Note: the PDK is modified. The flow below ran on IHP SG13G2 with a modified .lib file, in which the cells' delays, pin capacitances and power were randomly rescaled. The results are therefore not those of the original IHP SG13G2. The other PDK files (.lef, .gds, wire RC) are unchanged.

$ cat src/rtl/spdif_frame_formatter.sv
// S/PDIF subframe formatter: turns accepted stereo pairs into left/right 28-bit
// subframe payloads with preamble codes, channel status bit and even parity.
module spdif_frame_formatter #(
   parameter int SAMPLE_WIDTH = 24
) (
   input  logic                    clk,
   input  logic                    reset,
   input  logic [191:0]            channelStatus,
   input  logic                    validityFlag,
   input  logic                    resyncBlock,
   input  logic [SAMPLE_WIDTH-1:0] sampleLeft,
   input  logic [SAMPLE_WIDTH-1:0] sampleRight,
   input  logic                    sampleValid,
   output logic                    sampleReady,
   output logic [27:0]             subframeData,
   output logic [1:0]              preamble,
   output logic                    subframeValid,
   input  logic                    subframeReady,
   output logic [7:0]              frameIndex
);

   localparam int AUDIO_SHIFT = 24 - SAMPLE_WIDTH;
   localparam logic [1:0] PRE_B = 2'd0;
   localparam logic [1:0] PRE_M = 2'd1;
   localparam logic [1:0] PRE_W = 2'd2;

   typedef enum logic [1:0] {IDLE, LEFT, RIGHT} state_t;

   state_t       state;
   logic [191:0] statusReg;
   logic         resyncPending;
   logic [23:0]  rightAudio;
   logic         heldV;
   logic         heldC;

   logic [23:0]  leftAudioIn;
   logic [23:0]  rightAudioIn;
   logic [7:0]   acceptIdx;
   logic [191:0] acceptStatus;
   logic         acceptC;
   logic [7:0]   nextIndex;

   // Body is slots 4..30; the top bit makes the whole 28-bit payload even.
   function automatic logic [27:0] packSubframe(input logic [23:0] audio,
                                                input logic v,
                                                input logic c);
      logic [26:0] body;
      body = {c, 1'b0, v, audio};
      return {^body, body};
   endfunction

   // A resync seen on the accept cycle turns this pair into frame 0, so the
   // fresh status word (not the stale register) supplies its C bit.
   always_comb begin
      leftAudioIn  = 24'(sampleLeft) << AUDIO_SHIFT;
      rightAudioIn = 24'(sampleRight) << AUDIO_SHIFT;
      acceptIdx    = resyncBlock ? 8'd0 : frameIndex;
      acceptStatus = (acceptIdx == 8'd0) ? channelStatus : statusReg;
      acceptC      = acceptStatus[acceptIdx];
      nextIndex    = (resyncPending || resyncBlock || frameIndex == 8'd191) ?
                     8'd0 : frameIndex + 8'd1;
   end

   // Frame sequencer: IDLE takes a pair, LEFT and RIGHT each wait for the
   // downstream handshake before moving on, so a frame is never truncated.
   always_ff @(posedge clk or posedge reset) begin
      if (reset) begin
         state         <= IDLE;
         sampleReady   <= 1'b0;
         subframeValid <= 1'b0;
         subframeData  <= '0;
         preamble      <= PRE_B;
         frameIndex    <= '0;
         statusReg     <= '0;
         resyncPending <= 1'b0;
         rightAudio    <= '0;
         heldV         <= 1'b0;
         heldC         <= 1'b0;
      end else begin
         case (state)
            IDLE: begin
               sampleReady <= 1'b1;
               if (resyncBlock)
                  frameIndex <= 8'd0;
               if (sampleValid && sampleReady) begin
                  sampleReady   <= 1'b0;
                  frameIndex    <= acceptIdx;
                  if (acceptIdx == 8'd0)
                     statusReg <= channelStatus;
                  rightAudio    <= rightAudioIn;
                  heldV         <= validityFlag;
                  heldC         <= acceptC;
                  subframeData  <= packSubframe(leftAudioIn, validityFlag, acceptC);
                  preamble      <= (acceptIdx == 8'd0) ? PRE_B : PRE_M;
                  subframeValid <= 1'b1;
                  state         <= LEFT;
               end
            end
            LEFT: begin
               if (resyncBlock)
                  resyncPending <= 1'b1;
               if (subframeReady) begin
                  subframeData <= packSubframe(rightAudio, heldV, heldC);
                  preamble     <= PRE_W;
                  state        <= RIGHT;
               end
            end
            RIGHT: begin
               if (resyncBlock)
                  resyncPending <= 1'b1;
               if (subframeReady) begin
                  subframeValid <= 1'b0;
                  sampleReady   <= 1'b1;
                  frameIndex    <= nextIndex;
                  resyncPending <= 1'b0;
                  state         <= IDLE;
               end
            end
            default: state <= IDLE;
         endcase
      end
   end

endmodule

$ cat config.mk
export PLATFORM = ihp-sg13g2
export DESIGN_NAME = spdif_frame_formatter
export DESIGN_NICKNAME = d
export VERILOG_FILES = /design/src/rtl/spdif_frame_formatter.sv
export SDC_FILE = /design/constraint.sdc
export NUM_CORES = 1
export LEC_CHECK = 0
export BUFFER_PORTS_ARGS = -buffer_cell sg13g2_buf_4
export CORE_MARGIN = 30
export CORE_UTILIZATION = 56
export DETAILED_ROUTE_END_ITERATION = 16
export LIB_FILES = /design/modified/sg13g2_stdcell_typ_1p20V_25C.lib
export MAX_ROUTING_LAYER = Metal4
export PLACE_DENSITY = 0.82
export SYNTH_ARGS = -nofsm -noshare
export SYNTH_HDL_FRONTEND = slang
export SYNTH_SLANG_ARGS = --single-unit
$ cat constraint.sdc
create_clock -name clk -period 2.7 [get_ports clk]
set_clock_uncertainty 0.1 [all_clocks]
set_input_delay 0.27 -clock clk [delete_from_list [all_inputs] [get_ports clk]]
set_output_delay 0.27 -clock clk [all_outputs]
set_load 0.01 [all_outputs]
$ cat ihp-sg13g2_excerpts/config.mk
# From ihp-sg13g2/config.mk (excerpt)
# The design's config.mk overrides what is set with ?=.
export DONT_USE_CELLS += \
sg13g2_lgcp_1 \
sg13g2_sighold \
sg13g2_slgcp_1 \
sg13g2_dfrbp_2
export IO_PLACER_V ?= Metal2
export IO_PLACER_H ?= Metal3
export MIN_ROUTING_LAYER    ?= Metal2
export MAX_ROUTING_LAYER    ?= Metal5
$ cat ihp-sg13g2_excerpts/tech.lef
# From ihp-sg13g2/lef/sg13g2_tech.lef (excerpt)
LAYER Metal2
  TYPE ROUTING ;
  DIRECTION VERTICAL ;
  PITCH 0.48 ;
  WIDTH 0.20 ;
END Metal2
LAYER Metal3
  TYPE ROUTING ;
  DIRECTION HORIZONTAL ;
  PITCH 0.42 ;
  WIDTH 0.20 ;
END Metal3
LAYER Metal4
  TYPE ROUTING ;
  DIRECTION VERTICAL ;
  PITCH 0.48 ;
  WIDTH 0.20 ;
END Metal4
LAYER Metal5
  TYPE ROUTING ;
  DIRECTION HORIZONTAL ;
  PITCH 0.42 ;
  WIDTH 0.20 ;
END Metal5
# From ihp-sg13g2/lef/sg13g2_stdcell.lef (excerpt)
SITE CoreSite
  CLASS CORE ;
  SIZE 0.48 BY 3.78 ;
END CoreSite
$ cat ihp-sg13g2_excerpts/setRC.tcl
# From ihp-sg13g2/setRC.tcl (excerpt)
# Resistance in kohm and capacitance in pF, per um of wire. Final timing uses extracted values instead.
set_layer_rc -layer Metal2 -resistance 2.53519E-03 -capacitance 1.69121E-04
set_layer_rc -layer Metal3 -resistance 1.54329E-03 -capacitance 1.82832E-04
set_layer_rc -layer Metal4 -resistance 6.31424E-04 -capacitance 1.66454E-04
set_layer_rc -layer Metal5 -resistance 6.84051E-04 -capacitance 8.57431E-05
set_wire_rc -signal -resistance 2.07259E-03 -capacitance 1.73072E-04
set_wire_rc -clock -resistance 2.48603E-03 -capacitance 1.44812E-04
$ cat ihp-sg13g2_excerpts/modified/cells.lib
/* modified .lib (not the original values) */
/* An excerpt, not the whole library; the values are the modified ones that the flow read. Cells:
   for some kinds of gate, the type with the most instances after synthesis of the first run. It
   also covers part of the worst setup path after layout of the first run. Delay tables are given
   for some arcs of that path, cut to the rows and columns near its slews and loads. Of an arc's
   conditions, only those that set its delay on the path are kept. The other tables are samples, cut
   to their first index points. Everything else is left out. */
/* /design/modified/sg13g2_stdcell_typ_1p20V_25C.lib (modified) */
library (sg13g2_stdcell_typ_1p20V_25C) {
  delay_model : table_lookup;
  capacitive_load_unit (1,pf);
  leakage_power_unit : "1pW";
  time_unit : "1ns";
  voltage_unit : "1V";
  input_threshold_pct_fall : 50;
  input_threshold_pct_rise : 50;
  nom_voltage : 1.2;
  output_threshold_pct_fall : 50;
  output_threshold_pct_rise : 50;
  slew_lower_threshold_pct_fall : 20;
  slew_lower_threshold_pct_rise : 20;
  slew_upper_threshold_pct_fall : 80;
  slew_upper_threshold_pct_rise : 80;
  power_lut_template (POWER_7x7ds1) {
    variable_1 : input_transition_time;
    variable_2 : total_output_net_capacitance;
  }
  lu_table_template (TIMING_DELAY_7x7ds1) {
    variable_1 : input_net_transition;
    variable_2 : total_output_net_capacitance;
  }
  power_lut_template (passive_POWER_7x1ds1) {
    variable_1 : input_transition_time;
  }
  cell (sg13g2_a21oi_1) {
    area : 9.072;
    cell_leakage_power : 129.359;
    pin (Y) {
      direction : "output";
      function : "!((A1*A2)+B1)";
    }
    pin (A1) {
      direction : "input";
      capacitance : 0.00195905;
    }
    pin (A2) {
      direction : "input";
      capacitance : 0.00198217;
    }
    pin (B1) {
      direction : "input";
      capacitance : 0.00187089;
    }
  }
  cell (sg13g2_a221oi_1) {
    area : 14.5152;
    pin (Y) {
      direction : "output";
      function : "!((A1*A2)+(B1*B2)+C1)";
      timing () {
        related_pin : "B1";
        timing_sense : negative_unate;
        timing_type : combinational;
        when : "(A1 * !A2 * B2 * !C1)";
        cell_fall (TIMING_DELAY_7x7ds1) {
          index_1 ("0.0186, 0.0966");
          index_2 ("0.001, 0.0234, 0.039");
          values ( \
            "0.0237633, 0.0730824, 0.106588", \
            "0.0401623, 0.0950908, 0.128827" \
          );
        }
      }
    }
    pin (A1) {
      direction : "input";
      capacitance : 0.00192826;
    }
    pin (A2) {
      direction : "input";
      capacitance : 0.00195161;
    }
    pin (B1) {
      direction : "input";
      capacitance : 0.00190094;
    }
    pin (B2) {
      direction : "input";
      capacitance : 0.00196338;
    }
    pin (C1) {
      direction : "input";
      capacitance : 0.00185634;
    }
  }
  cell (sg13g2_and2_1) {
    area : 9.072;
    cell_leakage_power : 178.893;
    pin (X) {
      direction : "output";
      function : "(A*B)";
      timing () {
        related_pin : "A";
        timing_sense : positive_unate;
        timing_type : combinational;
        cell_rise (TIMING_DELAY_7x7ds1) {
          index_1 ("0.0186, 0.0966");
          index_2 ("0.001, 0.0234");
          values ( \
            "0.0351377, 0.0715935", \
            "0.0521982, 0.0891699" \
          );
        }
      }
    }
    pin (A) {
      direction : "input";
      capacitance : 0.00167809;
    }
    pin (B) {
      direction : "input";
      capacitance : 0.00167384;
    }
  }
  cell (sg13g2_buf_1) {
    area : 7.2576;
    cell_leakage_power : 179.817;
    pin (X) {
      direction : "output";
      function : "A";
      timing () {
        related_pin : "A";
        timing_sense : positive_unate;
        timing_type : combinational;
        cell_fall (TIMING_DELAY_7x7ds1) {
          index_1 ("0.0186, 0.0966");
          index_2 ("0.0234, 0.039");
          values ( \
            "0.0517877, 0.0685315", \
            "0.0682253, 0.0850008" \
          );
        }
      }
    }
    pin (A) {
      direction : "input";
      capacitance : 0.00185598;
    }
  }
  cell (sg13g2_dfrbpq_1) {
    area : 48.9888;
    cell_leakage_power : 719.828;
    pin (Q) {
      direction : "output";
      function : "IQ";
      timing () {
        related_pin : "CLK";
        timing_sense : non_unate;
        timing_type : rising_edge;
        cell_fall (TIMING_DELAY_7x7ds1) {
          index_1 ("0.0186, 0.0966, 0.174");
          index_2 ("0.001, 0.0234, 0.039, 0.0648");
          values ( \
            "0.0879424, 0.119197, 0.138927, 0.17149", \
            "0.10938, 0.140706, 0.160514, 0.19306", \
            "0.123791, 0.155101, 0.174887, 0.207422" \
          );
        }
      }
    }
    pin (CLK) {
      direction : "input";
      capacitance : 0.00213265;
      internal_power () {
        rise_power (passive_POWER_7x1ds1) {
          index_1 ("0.0186, 0.0966, 0.174");
          values ( \
            "0.00618621, 0.00596988, 0.00598466" \
          );
        }
      }
    }
    pin (D) {
      direction : "input";
      capacitance : 0.00109311;
    }
    pin (RESET_B) {
      direction : "input";
      capacitance : 0.00391673;
    }
    ff (IQ,IQN) {
      clear : "RESET_B'";
      clocked_on : "CLK";
      next_state : "D";
    }
  }
  cell (sg13g2_inv_1) {
    area : 5.4432;
    cell_leakage_power : 65.5233;
    pin (Y) {
      direction : "output";
      function : "!(A)";
      timing () {
        related_pin : "A";
        timing_sense : negative_unate;
        timing_type : combinational;
        cell_rise (TIMING_DELAY_7x7ds1) {
          index_1 ("0.0186, 0.0966");
          index_2 ("0.001, 0.0234");
          values ( \
            "0.0115162, 0.0475423", \
            "0.0223067, 0.0713322" \
          );
        }
      }
    }
    pin (A) {
      direction : "input";
      capacitance : 0.00200722;
    }
  }
  cell (sg13g2_mux2_1) {
    area : 18.144;
    cell_leakage_power : 482.824;
    pin (X) {
      direction : "output";
      function : "(!S*A0)+(S*A1)";
      timing () {
        related_pin : "A0";
        timing_sense : positive_unate;
        timing_type : combinational;
        cell_rise (TIMING_DELAY_7x7ds1) {
          index_1 ("0.0186, 0.0966, 0.174");
          index_2 ("0.001, 0.0234");
          values ( \
            "0.0653205, 0.123709", \
            "0.0946831, 0.153347", \
            "0.114664, 0.174066" \
          );
        }
      }
      internal_power () {
        related_pin : "S";
        rise_power (POWER_7x7ds1) {
          index_1 ("0.0186, 0.0966");
          index_2 ("0.001, 0.0234");
          values ( \
            "0.00526453, 0.00548527", \
            "0.00521155, 0.0054211" \
          );
        }
      }
    }
    pin (A0) {
      direction : "input";
      capacitance : 0.00189077;
    }
    pin (A1) {
      direction : "input";
      capacitance : 0.00196153;
    }
    pin (S) {
      direction : "input";
      capacitance : 0.00343421;
    }
  }
  cell (sg13g2_nand2_1) {
    area : 7.2576;
    cell_leakage_power : 86.1203;
    pin (Y) {
      direction : "output";
      function : "!(A*B)";
    }
    pin (A) {
      direction : "input";
      capacitance : 0.00239532;
    }
    pin (B) {
      direction : "input";
      capacitance : 0.00247184;
    }
  }
  cell (sg13g2_nand3b_1) {
    area : 12.7008;
    pin (Y) {
      direction : "output";
      function : "!(!A_N*B*C)";
      timing () {
        related_pin : "B";
        timing_sense : negative_unate;
        timing_type : combinational;
        cell_fall (TIMING_DELAY_7x7ds1) {
          index_1 ("0.0186, 0.0966, 0.174");
          index_2 ("0.001, 0.0234");
          values ( \
            "0.0455475, 0.15586", \
            "0.0656326, 0.183011", \
            "0.0793929, 0.208202" \
          );
        }
      }
    }
    pin (A_N) {
      direction : "input";
      capacitance : 0.00184472;
    }
    pin (B) {
      direction : "input";
      capacitance : 0.00246766;
    }
    pin (C) {
      direction : "input";
      capacitance : 0.00248157;
    }
  }
  cell (sg13g2_nor2_1) {
    area : 7.2576;
    cell_leakage_power : 82.9235;
    pin (Y) {
      direction : "output";
      function : "!(A+B)";
    }
    pin (A) {
      direction : "input";
      capacitance : 0.00276702;
    }
    pin (B) {
      direction : "input";
      capacitance : 0.00265634;
    }
  }
  cell (sg13g2_nor4_1) {
    area : 10.8864;
    pin (Y) {
      direction : "output";
      function : "!(A+B+C+D)";
      timing () {
        related_pin : "A";
        timing_sense : negative_unate;
        timing_type : combinational;
        cell_rise (TIMING_DELAY_7x7ds1) {
          index_1 ("0.0186, 0.0966, 0.174");
          index_2 ("0.001, 0.0234");
          values ( \
            "0.0822677, 0.271647", \
            "0.100224, 0.290158", \
            "0.112189, 0.303867" \
          );
        }
      }
    }
    pin (A) {
      direction : "input";
      capacitance : 0.00271794;
    }
    pin (B) {
      direction : "input";
      capacitance : 0.00273273;
    }
    pin (C) {
      direction : "input";
      capacitance : 0.00270482;
    }
    pin (D) {
      direction : "input";
      capacitance : 0.00257766;
    }
  }
  cell (sg13g2_o21ai_1) {
    area : 9.072;
    cell_leakage_power : 189.96;
    pin (Y) {
      direction : "output";
      function : "!((A1+A2)*B1)";
      timing () {
        related_pin : "A2";
        timing_sense : negative_unate;
        timing_type : combinational;
        cell_fall (TIMING_DELAY_7x7ds1) {
          index_1 ("0.3294, 0.6408");
          index_2 ("0.001, 0.0234, 0.039");
          values ( \
            "0.0623082, 0.168504, 0.221149", \
            "0.0730744, 0.216957, 0.281585" \
          );
        }
      }
      internal_power () {
        related_pin : "B1";
        rise_power (POWER_7x7ds1) {
          index_1 ("0.0186, 0.0966, 0.174");
          index_2 ("0.001, 0.0234");
          values ( \
            "0.00165709, 0.00215961", \
            "0.00150703, 0.00192866", \
            "0.00165211, 0.00178712" \
          );
        }
      }
    }
    pin (A1) {
      direction : "input";
      capacitance : 0.00256238;
    }
    pin (A2) {
      direction : "input";
      capacitance : 0.00253886;
    }
    pin (B1) {
      direction : "input";
      capacitance : 0.00243932;
    }
  }
  cell (sg13g2_or2_1) {
    area : 9.072;
    cell_leakage_power : 232.088;
    pin (X) {
      direction : "output";
      function : "(A+B)";
    }
    pin (A) {
      direction : "input";
      capacitance : 0.00234531;
    }
    pin (B) {
      direction : "input";
      capacitance : 0.00218226;
    }
  }
  cell (sg13g2_or4_1) {
    area : 14.5152;
    pin (X) {
      direction : "output";
      function : "(A+B+C+D)";
      timing () {
        related_pin : "A";
        timing_sense : positive_unate;
        timing_type : combinational;
        cell_fall (TIMING_DELAY_7x7ds1) {
          index_1 ("0.0186, 0.0966");
          index_2 ("0.0234, 0.039, 0.0648");
          values ( \
            "0.174907, 0.201187, 0.241041", \
            "0.191652, 0.218392, 0.25792" \
          );
        }
      }
    }
    pin (A) {
      direction : "input";
      capacitance : 0.00245846;
    }
    pin (B) {
      direction : "input";
      capacitance : 0.00237229;
    }
    pin (C) {
      direction : "input";
      capacitance : 0.00234117;
    }
    pin (D) {
      direction : "input";
      capacitance : 0.00226318;
    }
  }
  cell (sg13g2_tielo) {
    area : 7.2576;
    cell_leakage_power : 104.705;
    pin (L_LO) {
      direction : "output";
      function : "0";
    }
  }
  cell (sg13g2_xnor2_1) {
    area : 14.5152;
    cell_leakage_power : 319.418;
    pin (Y) {
      direction : "output";
      function : "!(A^B)";
      timing () {
        related_pin : "A";
        timing_sense : non_unate;
        timing_type : combinational;
        cell_rise (TIMING_DELAY_7x7ds1) {
          index_1 ("0.0186, 0.0966, 0.174");
          index_2 ("0.001, 0.0234");
          values ( \
            "0.0271981, 0.0932075", \
            "0.0409689, 0.109291", \
            "0.0495236, 0.123184" \
          );
        }
      }
    }
    pin (A) {
      direction : "input";
      capacitance : 0.00410391;
    }
    pin (B) {
      direction : "input";
      capacitance : 0.00371447;
    }
  }
}
The following results are with the modified .lib, not the original.
---- Word-level counts from Yosys, hierarchy flattened ----
Cells that the tools add are included.
W data, S select, Z words.
word-level totals
  flip-flop bits (word level) ............. 261
  bits of input ports ..................... 246
  output and inout port bits .............. 40
operators by class
  add/subtract/negate cells ............... 1
  order comparisons ....................... 1
  eq/ne operators ......................... 6
  mux-type cells .......................... 26
  reduce and logical (&&, ||, !) cells .... 15
operators with widths
  operator               number
  $mux W192              1
  $mux W28               2
  $pmux W28 S2           1
  $reduce_xor A27 Y1     2
  $mux W8                3
  $pmux W8 S2            1
  $lt A8 B9 Y1 const B   1
  $reduce_and A3 Y1      3
  $add A8 B1 Y8 const B  1
  $bmux W1 S8            1
  $eq A8 B8 Y1 const B   1
  $logic_not A8 Y1       1
  $mux W1                8
  $mux W2                4
  $ne A2 B2 Y1 const B   3
  $pmux W1 S2            3
  $pmux W2 S3            1
  $reduce_bool A2 Y1     3
  $pmux W2 S2            1
  $reduce_and A2 Y1      2
  $eq A2 B1 Y1 const B   1
  $eq A2 B2 Y1 const B   1
  $logic_not A2 Y1       1
  $logic_or A1 B1 Y1     2
  $logic_and A1 B1 Y1    1

---- Depth between registers and ports, before layout ----
Gate-level depths: netlist of the first run.
  depth after elaboration ................. 8
  depth in mapped cells ................... 16

---- Least setup slack after synthesis of the first run ----
Ideal clock, no wire load.
  path type ............................... input to register
  from .................................... in resyncBlock
  to ...................................... reg subframeData[27]
  library setup time ...................... 0.066 ns
  arrival time ............................ 0.971 ns
  path slack .............................. 1.563 ns
  stages on the path ...................... 13
  path buffers ............................ 3
  cells stage by stage .................... buf_1 nand2b_1 buf_1 mux2_1 mux2_1 a221oi_1 nor3_1 a221oi_1 nor4_1 a22oi_1 buf_2 nand3b_1 nand3b_1
on the way
  cells in the longest elaborated chain, start to end .. 8
RTL lines
  item                               line  text
  start, declared                    10    input logic resyncBlock,
  $mux W8 (*)                        n/a
  $logic_not A8 Y1                   58    acceptStatus = (acceptIdx == 8'd0) ? channelStatus : statusReg;
  $mux W192                          n/a
  $bmux W1 S8 (*)                    59    acceptC = acceptStatus[acceptIdx];
  $mux W1 (implied by the code) (*)  59
  $reduce_xor A27 Y1 (*)             49    return {^body, body};
  $mux W28 (*)                       85    if (sampleValid && sampleReady) begin
  $pmux W28 S2 (*)                   80    case (state)
  end signal, assigned               93    subframeData <= packSubframe(leftAudioIn, validityFlag, acceptC);
  end signal, assigned               103   subframeData <= packSubframe(rightAudio, heldV, heldC);
  end, declared                      15    output logic [27:0] subframeData,
Mark *: on every way between the ends. The rest lies on a longest branch, timed or not. The select of a mux whose other input is x is not followed.
A chain may end at the register's enable or synchronous reset.

---- Worst setup path after layout of the first run ----
  from .................................... reg frameIndex[4]
  to ...................................... reg subframeData[27]
on the way
  cells in the longest elaborated chain, start to end .. 8
RTL lines
  item                               line  text
  start, declared                    19    output logic [7:0] frameIndex
  start signal, assigned             87    frameIndex <= acceptIdx;
  start signal, assigned             114   frameIndex <= nextIndex;
  $mux W8 (*)                        n/a
  $logic_not A8 Y1                   58
  $mux W192                          n/a
  $bmux W1 S8 (*)                    59
  $mux W1 (implied by the code) (*)  59
  $reduce_xor A27 Y1 (*)             49
  $mux W28 (*)                       85
  $pmux W28 S2 (*)                   80
Marked as above.

---- Cells and area after synthesis of the first run, for the excerpt's cell types ----
instances and area
  cell              number  total area (µm²)
  dfrbpq_1          260     12737.1
  mux2_1            222     4028.0
  o21ai_1           123     1115.9
  a21oi_1           114     1034.2
  buf_1             94      682.2
  nand2_1           88      638.7
  nor2_1            80      580.6
  inv_1             47      255.8
  xnor2_1           44      638.7
  and2_1            36      326.6
  a221oi_1          30      435.5
  nor4_1            9       98.0
  or2_1             8       72.6
  nand3b_1          7       88.9
  or4_1             3       43.5
  tielo             1       7.3
  other types (17)  197     2241.9
  total             1363    25025.3

---- Slew, load and delay along the final worst setup path of the first run ----
Loads are pin plus wire capacitance. Wire resistance can move a delay away from a plain table lookup.
launch
  path type ............................... register to register
  launch clock arrival .................... 0.1252 ns
arc by arc
  cell      timing arc  edge in and out  input wire delay (ns)  input slew (ns)  load (pF)  arc delay (ns)  output arrival (ns)
  dfrbpq_1  CLK->Q      rise->fall       0.0000                 0.0114           0.0244     0.1183          0.2434
  buf_1     A->X        fall->fall       0.0002                 0.0460           0.0374     0.0722          0.3158
  or4_1     A->X        fall->fall       0.0004                 0.0582           0.0449     0.2182          0.5344
  o21ai_1   A2->Y       fall->rise       0.0016                 0.1054           0.0481     0.2930          0.8290
  o21ai_1   A2->Y       rise->fall       0.0023                 0.3392           0.0047     0.0802          0.9114
  o21ai_1   A1->Y       fall->rise       0.0000                 0.0517           0.0031     0.0646          0.9760
  or2_1     A->X        rise->rise       0.0000                 0.0473           0.0044     0.0513          1.0274
  a221oi_1  B1->Y       rise->fall       0.0000                 0.0186           0.0052     0.0330          1.0605
  nor4_1    A->Y        fall->rise       0.0000                 0.0441           0.0142     0.1998          1.2603
  a22oi_1   A1->Y       rise->fall       0.0004                 0.2031           0.0216     0.1140          1.3748
  nand3b_1  B->Y        fall->rise       0.0006                 0.0906           0.0033     0.0510          1.4263
  nand3b_1  B->Y        rise->fall       0.0000                 0.0369           0.0030     0.0602          1.4865
end of the path
  arrival time ............................ 1.4865 ns
  required time ........................... 2.6545 ns
  path slack .............................. 1.1680 ns

The following results are with the modified .lib, not the original.
==> results of run 1 <==
## per-layer routing
layer / GRT usage [%] / up-vias / wire length, um
Metal5: - / - / 0
Metal4: 0.562 / 0 / 4420
Metal3: 19.9 / 642 / 31900
Metal2: 28.6 / 5804 / 32500
Metal1: - / 5788 / -
## cell usage after synthesis
cell type	number
nor3_1	32
nor2_1	80
nand2b_1	34
or2_1	8
buf_2	9
buf_4	8
a221oi_1	30
and4_1	2
dfrbpq_1	260
a21oi_1	114
nand2_1	88
buf_1	94
nor2_2	1
nand3_1	28
tielo	1
nor2b_1	17
and3_1	2
and2_1	36
or3_1	5
xnor2_1	44
inv_1	47
a21o_1	13
or4_1	3
buf_8	1
nand3b_1	7
nand4_1	13
nor4_1	9
mux4_1	7
o21ai_1	123
nor4_2	2
xor2_1	5
a22oi_1	18
mux2_1	222
## flip-flops by register name, summed over array words and instances (netlist names)
signal	flops
heldC	1
state	2
statusReg	192
sampleReady	1
resyncPending	1
subframeValid	1
subframeData	27
heldV	1
preamble	2
frameIndex	8
rightAudio	24
## power breakdown
part           switching [mW]  internal [mW]
sequential              0.670           4.42
combinational            1.92           1.77
clock                    1.02           1.92
## stage by stage
step	power [mW]	util [%]
final	11.7	72.0
after global routing	12.4	72.0
after CTS	11.7	72.0
after detailed placement	8.68	67.4
after global placement	8.53	67.4
after floorplan	7.16	-
## cells by family after synthesis
logic type | count (synthesis) | synth area share [%]
DFF | 260 | 50.9
xor gates and xnor gates | 49 | 2.84
other | 1 | 0.0290
muxes | 229 | 17.2
AOI/OAI and AO/OA | 298 | 11.8
and+or+nand+nor | 367 | 12.7
buffers and inverters | 159 | 4.63
## final cells by class
class                      instances  area share (%)
clock buffer                      49            6.42
clock inverter                     1          0.0345
inverter                          47           0.811
multi-input combinational        943            35.2
sequential                       260            40.4
tie                                1          0.0230
timing repair buffer             460            17.1
## worst max-delay path: cells and delay by family, from the launching register on
kind	cells	cell delay [ns]
flip-flops	1	0.12
buffers and inverters	1	0.07
AND/OR/NAND/NOR	5	0.58
AO/OA/AOI/OAI	5	0.57
## worst max path at each step
| stage | startpoint | end | slack (ns) | cells after the start |
|---|---|---|---|---|
| detailed placement | resyncBlock | subframeData[27]$_DFFE_PP0P_ | 1.17 | 12 |
| global placement | resyncBlock | subframeData[27]$_DFFE_PP0P_ | 1.17 | 12 |
| CTS | frameIndex[6]$_DFFE_PP0P_ | statusReg[105]$_DFFE_PP0P_ | 1.19 | 13 |
| floorplan | reset | frameIndex[0]$_DFFE_PP0P_ | 0.44 | 1 |
| finish | frameIndex[4]$_DFFE_PP0P_ | subframeData[27]$_DFFE_PP0P_ | 1.17 | 11 |
| global route | frameIndex[6]$_DFFE_PP0P_ | statusReg[76]$_DFFE_PP0P_ | 1.06 | 13 |
==> key figures, run 1 <==
Run status
  • Outcome: complete, no violations

Finish
  • Leading cell type in the layout, fill and taps excluded: buf_4
  • Inserted Diodes: 0
  • Layout area overhead: 26.1%
  • Share of layout cells above drive strength 1: 19.2%
  • Storage element area: 0.0127 mm2
  • Final cell count without fillers: 1761
  • Multi-input combinational cell area: 0.0111 mm2
  • Commonest cells after routing, fill and taps aside: buf_4, dfrbpq_1, mux2_1, buf_1, o21ai_1
  • Filler Cell Count: 1878
  • Layout net count: 2001
  • Design area: 0.0316 mm2

Flow run
  • Max-cap violations: 0

Place
  • Port Buffer Count: 284
  • GP Congestion: 0.734
  • Placed Instances: 1711
  • Post-DP HPWL: 56.5 mm
  • Placed Area: 0.0295 mm2
  • Pre-CTS setup slack: 1.17 ns

Setup path
  • Worst Path Max Fanout: 8
  • Worst r2r src: frameIndex[4]$_DFFE_PP0P_
  • R2R setup slack: 1.17 ns
  • Slowest CP cell: o21ai_1
  • Crit path required time: 2.65 ns
  • Setup crit start kind: flop
  • Nature of the critical path endpoint: flop
  • Arrival time worst endpoint: 1.49 ns
  • Crit path top cell by count: o21ai_1
  • Max incr delay on CP: 0.29 ns
  • Worst reg2reg path depth: 11
  • Crit path cell chain: buf_1 -> or4_1 -> o21ai_1 -> o21ai_1 -> o21ai_1 -> or2_1 -> a221oi_1 -> nor4_1 -> a22oi_1 -> nand3b_1 -> nand3b_1
  • Crit Path Class: reg -> reg
  • R2r endpoint: subframeData[27]$_DFFE_PP0P_

Logic synthesis
  • Top cell type's share of synthesized area: 50.9%
  • Mapped Nets: 1609
  • Mapped Area: 0.0250 mm2
  • Sequential-to-total area share from yosys stat: 50.9%
  • Post-synthesis area per instance: 18.4 um2
  • Cell count after synthesis: 1363
  • Flops & latches, synth: 260
  • Post-synth cell types: 33
  • Post-synth top area cell: dfrbpq_1
  • Ranking of synthesized cells by area: dfrbpq_1, mux2_1, o21ai_1
  • Synth warnings: 1

Floorplan
  • Initial Util: 57.1%
  • Io pins: 286
  • Core area: 0.0438 mm2
  • Die Footprint: 0.0737 mm2
  • Die width: 271 um
  • Tap Cells: 0
  • Num rows: 55
  • Die Span Y: 271 um

Timing
  • Fmax: 0.653 GHz
  • Post-route setup slack: 1.17 ns
  • Final period util: 56.7%
  • Final hold vios: 0
  • RSZ-0062 raised after global routing: false
  • Worst hold slack: 0.0559 ns
  • Final setup viols: 0
  • Worst-Margin Slew: 0.339 ns
  • Fin crit period: 1.53 ns
  • Setup TNS Final: 0 ns
  • Max Slew Vio Count: 0
  • Slew margin rel.: 86.5%
  • Pins over their fanout limit: 0

Global route
  • GRT Util Overall: 16.6%
  • Vias in the first global route: 12500
  • Largest net degree at the start of global routing: 9
  • Grt total ovfl: 0
  • Initial antenna violation count: 0
  • First-pass GRT wire length: 99.8 mm

CTS
  • Clock Latency Late Sink: 0.13 ns
  • Clock-pin slew of the registers on the worst-case setup and hold paths: 0.01 ns
  • TritonCTS clock tree: done
  • Bufs on Longest Clock Path: 3
  • Sink Count: 260
  • Post-CTS Setup Inserts: 0
  • CTS H-tree lvls: 3
  • Clock root buffer: buf_8
  • CTS buffer count: 42
  • Post-CTS sizing: 0
  • Hold-fix buffers, CTS: 0

Routing
  • DR iter-0 viols: 859
  • Routed vias: 12200
  • Final wirelength: 68.9 mm
  • 1st-pass router iterations: 5
  • DRT antenna net count: 0
  • Routed vias/inst: 6.95
  • Drt drc: 0
  • Drt wl/cell: 39.1 um

Power and ir drop
  • Max VDD drop: 0.00521 V
  • Pwr dens: 372 mW/mm2
  • Static Leakage: 1750 nW

Hold path
  • HP Class: reg -> reg
  • Hold worst-path end: preamble[1]$_DFFE_PP0P_
  • Hold Crit Start: preamble[1]$_DFFE_PP0P_
  • Worst hold stages: 2
(Power assumes the default switching activity.)
==> inputs of run 2 (changes only) <==
--- a/config.mk
+++ b/config.mk
@@ -5,13 +5,14 @@
 export SDC_FILE = /design/constraint.sdc
 export NUM_CORES = 1
 export LEC_CHECK = 0
+export ABC_AREA = 1
 export BUFFER_PORTS_ARGS = -buffer_cell sg13g2_buf_4
 export CORE_MARGIN = 30
-export CORE_UTILIZATION = 56
+export CORE_UTILIZATION = 58
 export DETAILED_ROUTE_END_ITERATION = 16
 export LIB_FILES = /design/modified/sg13g2_stdcell_typ_1p20V_25C.lib
 export MAX_ROUTING_LAYER = Metal4
-export PLACE_DENSITY = 0.82
+export PLACE_DENSITY = 0.83
 export SYNTH_ARGS = -nofsm -noshare
 export SYNTH_HDL_FRONTEND = slang
 export SYNTH_SLANG_ARGS = --single-unit
==> constraint.sdc (replaced) <==
create_clock -name clk -period 1.45 [get_ports clk]
set_clock_uncertainty 0.1 [all_clocks]
set_input_delay 0.145 -clock clk [delete_from_list [all_inputs] [get_ports clk]]
set_output_delay 0.145 -clock clk [all_outputs]
set_load 0.01 [all_outputs]
The following results are with the modified .lib, not the original.
==> run 2 against run 1 <==
Against the previous run:
- combinational power grew to 2.8 times the previous value
- wire length is 2.8% higher
- critical path depth is 10 higher
- sequential share of layout area is 3.4 points lower
- worst setup slack worse by 0.97 ns
- via count is 22% higher
- highest routed layer unchanged
- sequential power is 78% higher
- final cell count is 35% higher
- design area is 9.2% higher
- critical path type unchanged
==> key figures, run 2 <==
Hold path
  • Hold worst-path end: subframeData[21]$_DFFE_PP0P_
  • Hold Crit Start: sampleLeft[21]
  • HP Class: in -> reg
  • Worst hold stages: 3 (+1)

Routing
  • Final wirelength: 70.8 mm (+2.8%)
  • 1st-pass router iterations: 7 (+2)
  • Routed vias: 14900 (+22%)
  • Routed vias/inst: 6.26 (-10%)
  • DR iter-0 viols: 904 (+5.2%)
  • Drt wl/cell: 29.7 um (-24%)
  • Drt drc: 0 (unchanged)
  • DRT antenna net count: 0 (unchanged)

Run status
  • Outcome: complete, no violations

CTS
  • Clock root buffer: buf_8
  • CTS buffer count: 42 (unchanged)
  • Clock-pin slew of the registers on the worst-case setup and hold paths: 0.01 ns (about the same)
  • Bufs on Longest Clock Path: 3 (unchanged)
  • Clock Latency Late Sink: 0.13 ns (about the same)
  • Sink Count: 260 (unchanged)
  • CTS H-tree lvls: 3 (unchanged)
  • TritonCTS clock tree: done

Timing
  • Final period util: 86.3% (+30 points)
  • Final setup viols: 0 (unchanged)
  • Final hold vios: 0 (unchanged)
  • Pins over their fanout limit: 0 (unchanged)
  • Setup TNS Final: 0 ns (unchanged)
  • RSZ-0062 raised after global routing: false
  • Fmax: 0.799 GHz (+22%)
  • Fin crit period: 1.25 ns (-0.280 ns)
  • Max Slew Vio Count: 0 (unchanged)
  • Worst-Margin Slew: 0.244 ns (-0.0948 ns)
  • Slew margin rel.: 90.3% (+3.8 points)
  • Worst hold slack: 0.0208 ns (-0.0351 ns)

Power and ir drop
  • Share of power burned in registers: 36.3% (-7.1 points)
  • Logic pwr share: 41.6% (+10 points)
  • Sw Share: 39.2% (+8.4 points)
  • Net Switching: 9.78 mW (+170%)
  • Max VDD drop: 0.0117 V (+130%)
  • Int Power: 15.2 mW (+87%)
  • Pwr dens: 724 mW/mm2 (+95%)
  • Static Leakage: 1900 nW (+8.5%)
  • Clock Power Share: 22.1% (-3.0 points)

Floorplan
  • Die Span Y: 282 um (+4.0%)
  • Die Footprint: 0.0796 mm2 (+8.1%)
  • Initial Util: 58.9% (+1.8 points)
  • Io pins: 286 (unchanged)
  • Core area: 0.0486 mm2 (+11%)
  • Tap Cells: 0 (unchanged)
  • Die width: 282 um (+4.0%)
  • Num rows: 58 (+5.5%)

Logic synthesis
  • Top-count cell post-synth: a21oi_1
  • Post-synthesis area per instance: 14.8 um2 (-19%)
  • Top cell type's share of synthesized area: 44.5% (-6.4 points)
  • Mapped Nets: 2182 (+36%)
  • Mapped Area: 0.0286 mm2 (+14%)
  • Post-synth cell types: 31 (-6.1%)
  • Top FF cell, synth: dfrbpq_1
  • Commonest cells in the netlist: a21oi_1, nor2_1, dfrbpq_1
  • Ranking of synthesized cells by area: dfrbpq_1, a21oi_1, nor2_1
  • Sequential-to-total area share from yosys stat: 44.5% (-6.4 points)
  • Cell count after synthesis: 1936 (+42%)
  • Flops & latches, synth: 260 (unchanged)
  • Post-synth top area cell: dfrbpq_1
  • Synth warnings: 1 (unchanged)

Global route
  • Grt total ovfl: 0 (unchanged)
  • Initial antenna violation count: 0 (unchanged)
  • GRT Util Overall: 15.7% (-0.94 points)
  • First-pass GRT wire length: 107 mm (+7.2%)
  • Largest net degree at the start of global routing: 9 (unchanged)
  • Vias in the first global route: 15000 (+20%)

Setup path
  • Arrival time worst endpoint: 1.21 ns (-0.28 ns)
  • R2R setup slack: 0.20 ns (-0.97 ns)
  • Crit Path Class: reg -> reg
  • Worst reg2reg path depth: 21 (+10)
  • Worst Path Max Fanout: 8 (unchanged)
  • Worst r2r src: frameIndex[5]$_DFFE_PP0P_
  • Nature of the critical path endpoint: flop
  • Setup crit start kind: flop
  • Crit path required time: 1.41 ns (-1.24 ns)
  • R2r endpoint: subframeData[27]$_DFFE_PP0P_

Finish
  • Layout net count: 2620 (+31%)
  • Inserted Diodes: 0 (unchanged)
  • Share of layout cells above drive strength 1: 19.0% (-0.16 points)
  • Leading cell type in the layout, fill and taps excluded: a21oi_1
  • Regs by FF count: statusReg: 192 flops, subframeData: 27 flops, rightAudio: 24 flops
  • Largest register FFs: 192 (unchanged)
  • Layout area overhead: 20.4%
  • Storage element area: 0.0127 mm2 (unchanged)
  • Filler Cell Count: 2211 (+18%)
  • Largest register by flop count: statusReg
  • Final cell count without fillers: 2380 (+35%)
  • Multi-input combinational cell area: 0.0128 mm2 (+15%)
  • Commonest cells after routing, fill and taps aside: a21oi_1, buf_4, nor2_1, dfrbpq_1, buf_1
  • Final Util: 70.9% (-1.2 points)

Place
  • Port Buffer Count: 284 (unchanged)
  • GP Congestion: 0.694 (-5.5%)
  • Placed Instances: 2329 (+36%)
  • Post-DP HPWL: 57.5 mm (+1.6%)

Flow run
  • Max-cap violations: 0 (unchanged)
## run 2: logic make-up after synthesis
group / after synthesis / share of synthesized area [%]
and+or+nand+nor: 589 / 16.3
DFF: 260 / 44.5
other: 1 / 0.0253
muxes: 31 / 1.96
AOI/OAI and AO/OA: 705 / 23.9
buffers and inverters: 300 / 10.8
xor gates and xnor gates: 50 / 2.53
## run 2: worst max path at each step
| stage | from | to | slack, ns | cells past startpoint |
|---|---|---|---|---|
| 2_1_floorplan | reset | frameIndex[0]$_DFFE_PP0P_ | 0.19 | 1 |
| 3_3_place_gp | resyncBlock | subframeData[27]$_DFFE_PP0P_ | 0.20 | 17 |
| 3_5_place_dp | resyncBlock | subframeData[27]$_DFFE_PP0P_ | 0.17 | 17 |
| 4_1_cts | frameIndex[5]$_DFFE_PP0P_ | subframeData[27]$_DFFE_PP0P_ | 0.22 | 21 |
| 5_1_grt | frameIndex[5]$_DFFE_PP0P_ | subframeData[27]$_DFFE_PP0P_ | 0.10 | 23 |
| 6_report | frameIndex[5]$_DFFE_PP0P_ | subframeData[27]$_DFFE_PP0P_ | 0.20 | 21 |
## run 2: repair_timing
| item | 4_1_cts | 5_1_grt |
|---|---|---|
| endpoints found under the hold margin | 1 | 0 |
| gates resized for setup | 0 | 0 |
| hold buffers | 1 | 0 |
| setup buffers | 0 | 0 |
## run 2: area by class of cell
class	count	share of cell area, %
clock buffer	49	5.88
clock inverter	1	0.0316
inverter	146	2.40
multi-input combinational	1375	37.1
sequential	260	37.0
tie	1	0.0211
timing repair buffer	548	17.6
## run 2: metrics by stage
step	area [um2]	setup WS [ns]	power (mW)
floorplan	28600	0.188	16.0
global placement	32400	0.203	18.5
detailed placement	32400	0.169	19.1
CTS	34500	0.222	24.8
global route	34500	0.104	26.8
finish	34500	0.198	25.0
## run 2: per-layer routing
metal	share of wire, %	wire length [um]	vias up	global-route usage, %
Metal4	4.6	3250	0	0.469
Metal2	52	36500	6956	28.4
Metal1	-	-	7479	-
Metal5	0	0	-	-
Metal3	44	31000	453	17.7
## run 2: power groups by stage
stage               clock network [mW]  logic [mW]  registers [mW]
finish                            5.52        10.4            9.07
global route                      5.77        11.8            9.29
CTS                               5.52        10.2            9.06
detailed placement                   0        10.1            9.06
global placement                     0        9.59            8.94
floorplan                            0        7.22            8.80
## run 2: critical path, cell delays in order (launching register included)
cell and delay, ns:
dfrbpq_1 0.13, inv_8 0.02, a21oi_2 0.03, nor2_2 0.07, nand2_2 0.07, buf_2 0.07
buf_2 0.05, buf_1 0.07, buf_1 0.05, nor2_1 0.04, a21oi_1 0.03, o21ai_1 0.06
nand2_1 0.04, nand2_1 0.03, a21oi_1 0.05, a21oi_1 0.07, a21oi_2 0.04, a21oi_2 0.05
xnor2_1 0.05, a21oi_2 0.03, nor2b_2 0.03, inv_2 0.01
==> inputs of run 3 (changes only) <==
--- a/config.mk
+++ b/config.mk
@@ -10,6 +10,7 @@
 export CORE_MARGIN = 30
 export CORE_UTILIZATION = 58
 export DETAILED_ROUTE_END_ITERATION = 16
+export HOLD_SLACK_MARGIN = 0.1
 export LIB_FILES = /design/modified/sg13g2_stdcell_typ_1p20V_25C.lib
 export MAX_ROUTING_LAYER = Metal4
 export PLACE_DENSITY = 0.83
The following results are with the modified .lib, not the original.
==> run 3 against run 2 <==
Against the previous run:
- the flow now finishes with violations (negative setup slack)
- wire length up 65%
- combinational power up 87%
- register-to-register slack got worse by 0.22 ns
- critical endpoint unchanged
- largest cell class is now buffers
==> key figures, run 3 (synthesized netlist as in run 2, its figures left out) <==
Finish
  • Inserted Diodes: 0 (unchanged)
  • Multi-input combinational cell area: 0.0128 mm2 (about the same)
  • Largest register by flop count: statusReg
  • Filler Cell Count: 1121 (-49%)
  • Layout net count: 3190 (+22%)
  • Regs by FF count: statusReg: 192 flops, subframeData: 27 flops, rightAudio: 24 flops
  • Leading cell type in the layout, fill and taps excluded: a21oi_1
  • Storage element area: 0.0127 mm2 (about the same)
  • Final Util: 90.0% (+19 points)
  • Commonest cells after routing, fill and taps aside: a21oi_1, dlygate4sd3_1, buf_4, nor2_1, dfrbpq_1
  • Share of layout cells above drive strength 1: 15.7% (-3.4 points)
  • Layout area overhead: 52.8%
  • Largest register FFs: 192 (unchanged)

Routing
  • Routed vias: 21400 (+44%)
  • DRT antenna net count: 0 (unchanged)
  • DR iter-0 viols: 2455 (+170%)
  • Routed vias/inst: 7.25 (+16%)
  • 1st-pass router iterations: 5 (-2)
  • Final wirelength: 117 mm (+65%)
  • Drt drc: 0 (unchanged)
  • Drt wl/cell: 39.6 um (+33%)

Hold path
  • HP Class: reg -> reg
  • Worst hold stages: 2 (-1)

CTS
  • CTS buffer count: 42 (unchanged)
  • Bufs on Longest Clock Path: 3 (unchanged)
  • TritonCTS clock tree: done
  • Clock Latency Late Sink: 0.13 ns (about the same)
  • Clock root buffer: buf_8
  • Sink Count: 260 (unchanged)
  • Clock-pin slew of the registers on the worst-case setup and hold paths: 0.01 ns (about the same)
  • CTS H-tree lvls: 3 (unchanged)

Global route
  • GRT Util Overall: 22.0% (+6.3 points)
  • Metal3 Resource Use GR: 20.6% (+2.9 points)
  • GRT Metal2 Usage: 41.9% (+13 points)
  • First-pass GRT wire length: 148 mm (+38%)
  • Most used routing layer: Metal2
  • Metal4 usage in global routing: 3.90% (+3.4 points)
  • Grt total ovfl: 0 (unchanged)
  • Largest net degree at the start of global routing: 9 (unchanged)
  • Initial antenna violation count: 0 (unchanged)
  • Vias in the first global route: 18700 (+25%)

Timing
  • Pins over their fanout limit: 0 (unchanged)
  • Fin crit period: 1.47 ns (+0.221 ns)
  • Final setup viols: 2 (+2)
  • Setup TNS Final: -0.0406 ns (-0.0406 ns)
  • Fmax: 0.679 GHz (-15%)
  • Worst-Margin Slew: 0.230 ns (-0.0146 ns)
  • Final period util: 102% (+15 points)
  • Final hold vios: 0 (unchanged)
  • Worst hold slack: 0.0910 ns (+0.0702 ns)
  • Slew margin rel.: 90.8% (+0.58 points)
  • Post-route setup slack: -0.0224 ns (-0.221 ns)
  • Max Slew Vio Count: 0 (unchanged)

Floorplan
  • Die width: 282 um (unchanged)
  • Io pins: 286 (unchanged)
  • Die Span Y: 282 um (unchanged)
  • Initial Util: 58.9% (unchanged)
  • Tap Cells: 0 (unchanged)
  • Die Footprint: 0.0796 mm2 (unchanged)
  • Core area: 0.0486 mm2 (unchanged)
  • Num rows: 58 (unchanged)

Place
  • Post-DP HPWL: 57.5 mm (unchanged)
  • Port Buffer Count: 284 (unchanged)
  • GP Congestion: 0.694 (unchanged)

Setup path
  • Arrival time worst endpoint: 1.44 ns (+0.23 ns)
  • Crit Path Class: reg -> reg
  • Setup crit start kind: flop
  • Nature of the critical path endpoint: flop
  • Worst reg2reg path depth: 22 (+4.8%)
  • Worst Path Max Fanout: 8 (unchanged)
  • Crit path required time: 1.41 ns (about the same)

Run status
  • Outcome: finished, violations left
  • Failing checks: negative setup slack

Power and ir drop
  • Tot Pwr: 34.8 mW (+39%)
  • Pwr dens: 795 mW/mm2 (+9.7%)
  • Static Leakage: 1350 nW (-29%)
  • Max VDD drop: 0.00963 V (-18%)

Flow run
  • Max-cap violations: 0 (unchanged)
-- run 3: worst max-delay path, cell delays in order (launching register included) --
cell,delay [ns]
dfrbpq_1,0.11
inv_2,0.04
a21oi_1,0.05
nor2_2,0.07
nand2_2,0.08
buf_2,0.06
buf_1,0.07
nor2_1,0.05
a21oi_1,0.02
dlygate4sd3_1,0.18
inv_1,0.04
o21ai_1,0.06
a21oi_1,0.08
nand2_1,0.07
nand2_1,0.04
a21oi_2,0.04
inv_1,0.02
nand2_2,0.04
a21oi_2,0.05
xnor2_1,0.05
a21oi_2,0.03
nor2b_2,0.04
inv_2,0.02
-- run 3: area by class of cell --
cell class | count | area share, %
Clock buffer | 49 | 4.63
Timing Repair Buffer | 1118 | 35.1
Clock inverter | 1 | 0.0249
Inverter | 146 | 1.89
Tie cell | 1 | 0.0166
Sequential cell | 260 | 29.1
Multi-Input combinational cell | 1375 | 29.3
-- run 3: worst paths after layout --
check                                                    end                        from  slack, ns
worst max-delay path            subframeData[27]$_DFFE_PP0P_   frameIndex[6]$_DFFE_PP0P_      -0.02
worst min-delay path              statusReg[174]$_DFFE_PP0P_  statusReg[174]$_DFFE_PP0P_       0.09
worst max register to register  subframeData[27]$_DFFE_PP0P_   frameIndex[6]$_DFFE_PP0P_      -0.02
worst min register to register    statusReg[174]$_DFFE_PP0P_  statusReg[174]$_DFFE_PP0P_       0.09
max in group asynchronous          statusReg[70]$_DFFE_PP0P_                       reset       0.54
min in group asynchronous         statusReg[145]$_DFFE_PP0P_                       reset       0.28
-- run 3: metal layers --
| metal | vias up | wire [um] |
|---|---|---|
| Metal2 | 10100 | 51900 |
| Metal5 | - | 0 |
| Metal1 | 8626 | - |
| Metal3 | 2697 | 41900 |
| Metal4 | 0 | 23000 |
-- run 3: power breakdown --
group / internal (mW) / switching [mW] / total [mW]
Combinational: 8.93 / 10.4 / 19.4
Sequential: 8.02 / 1.52 / 9.54
Clock: 3.59 / 2.28 / 5.87
-- run 3: timing repair --
item,in CTS,in global routing
hold buffers,478,90
setup buffers,0,3
endpoints found under the setup margin,0,3
hold endpoints to repair,262,57
gates resized for setup,0,9
-- run 3: metrics by stage --
| step | std cells | area (um2) | worst slack, ns |
|---|---|---|---|
| 3_5_place_dp | 2329 | 32400 | 0.169 |
| 6_report | 2950 | 43800 | -0.0224 |
| 2_1_floorplan | 1936 | 28600 | 0.188 |
| 3_3_place_gp | 2329 | 32400 | 0.203 |
| 4_1_cts | 2857 | 42300 | 0.131 |
| 5_1_grt | 2950 | 43800 | -0.0558 |
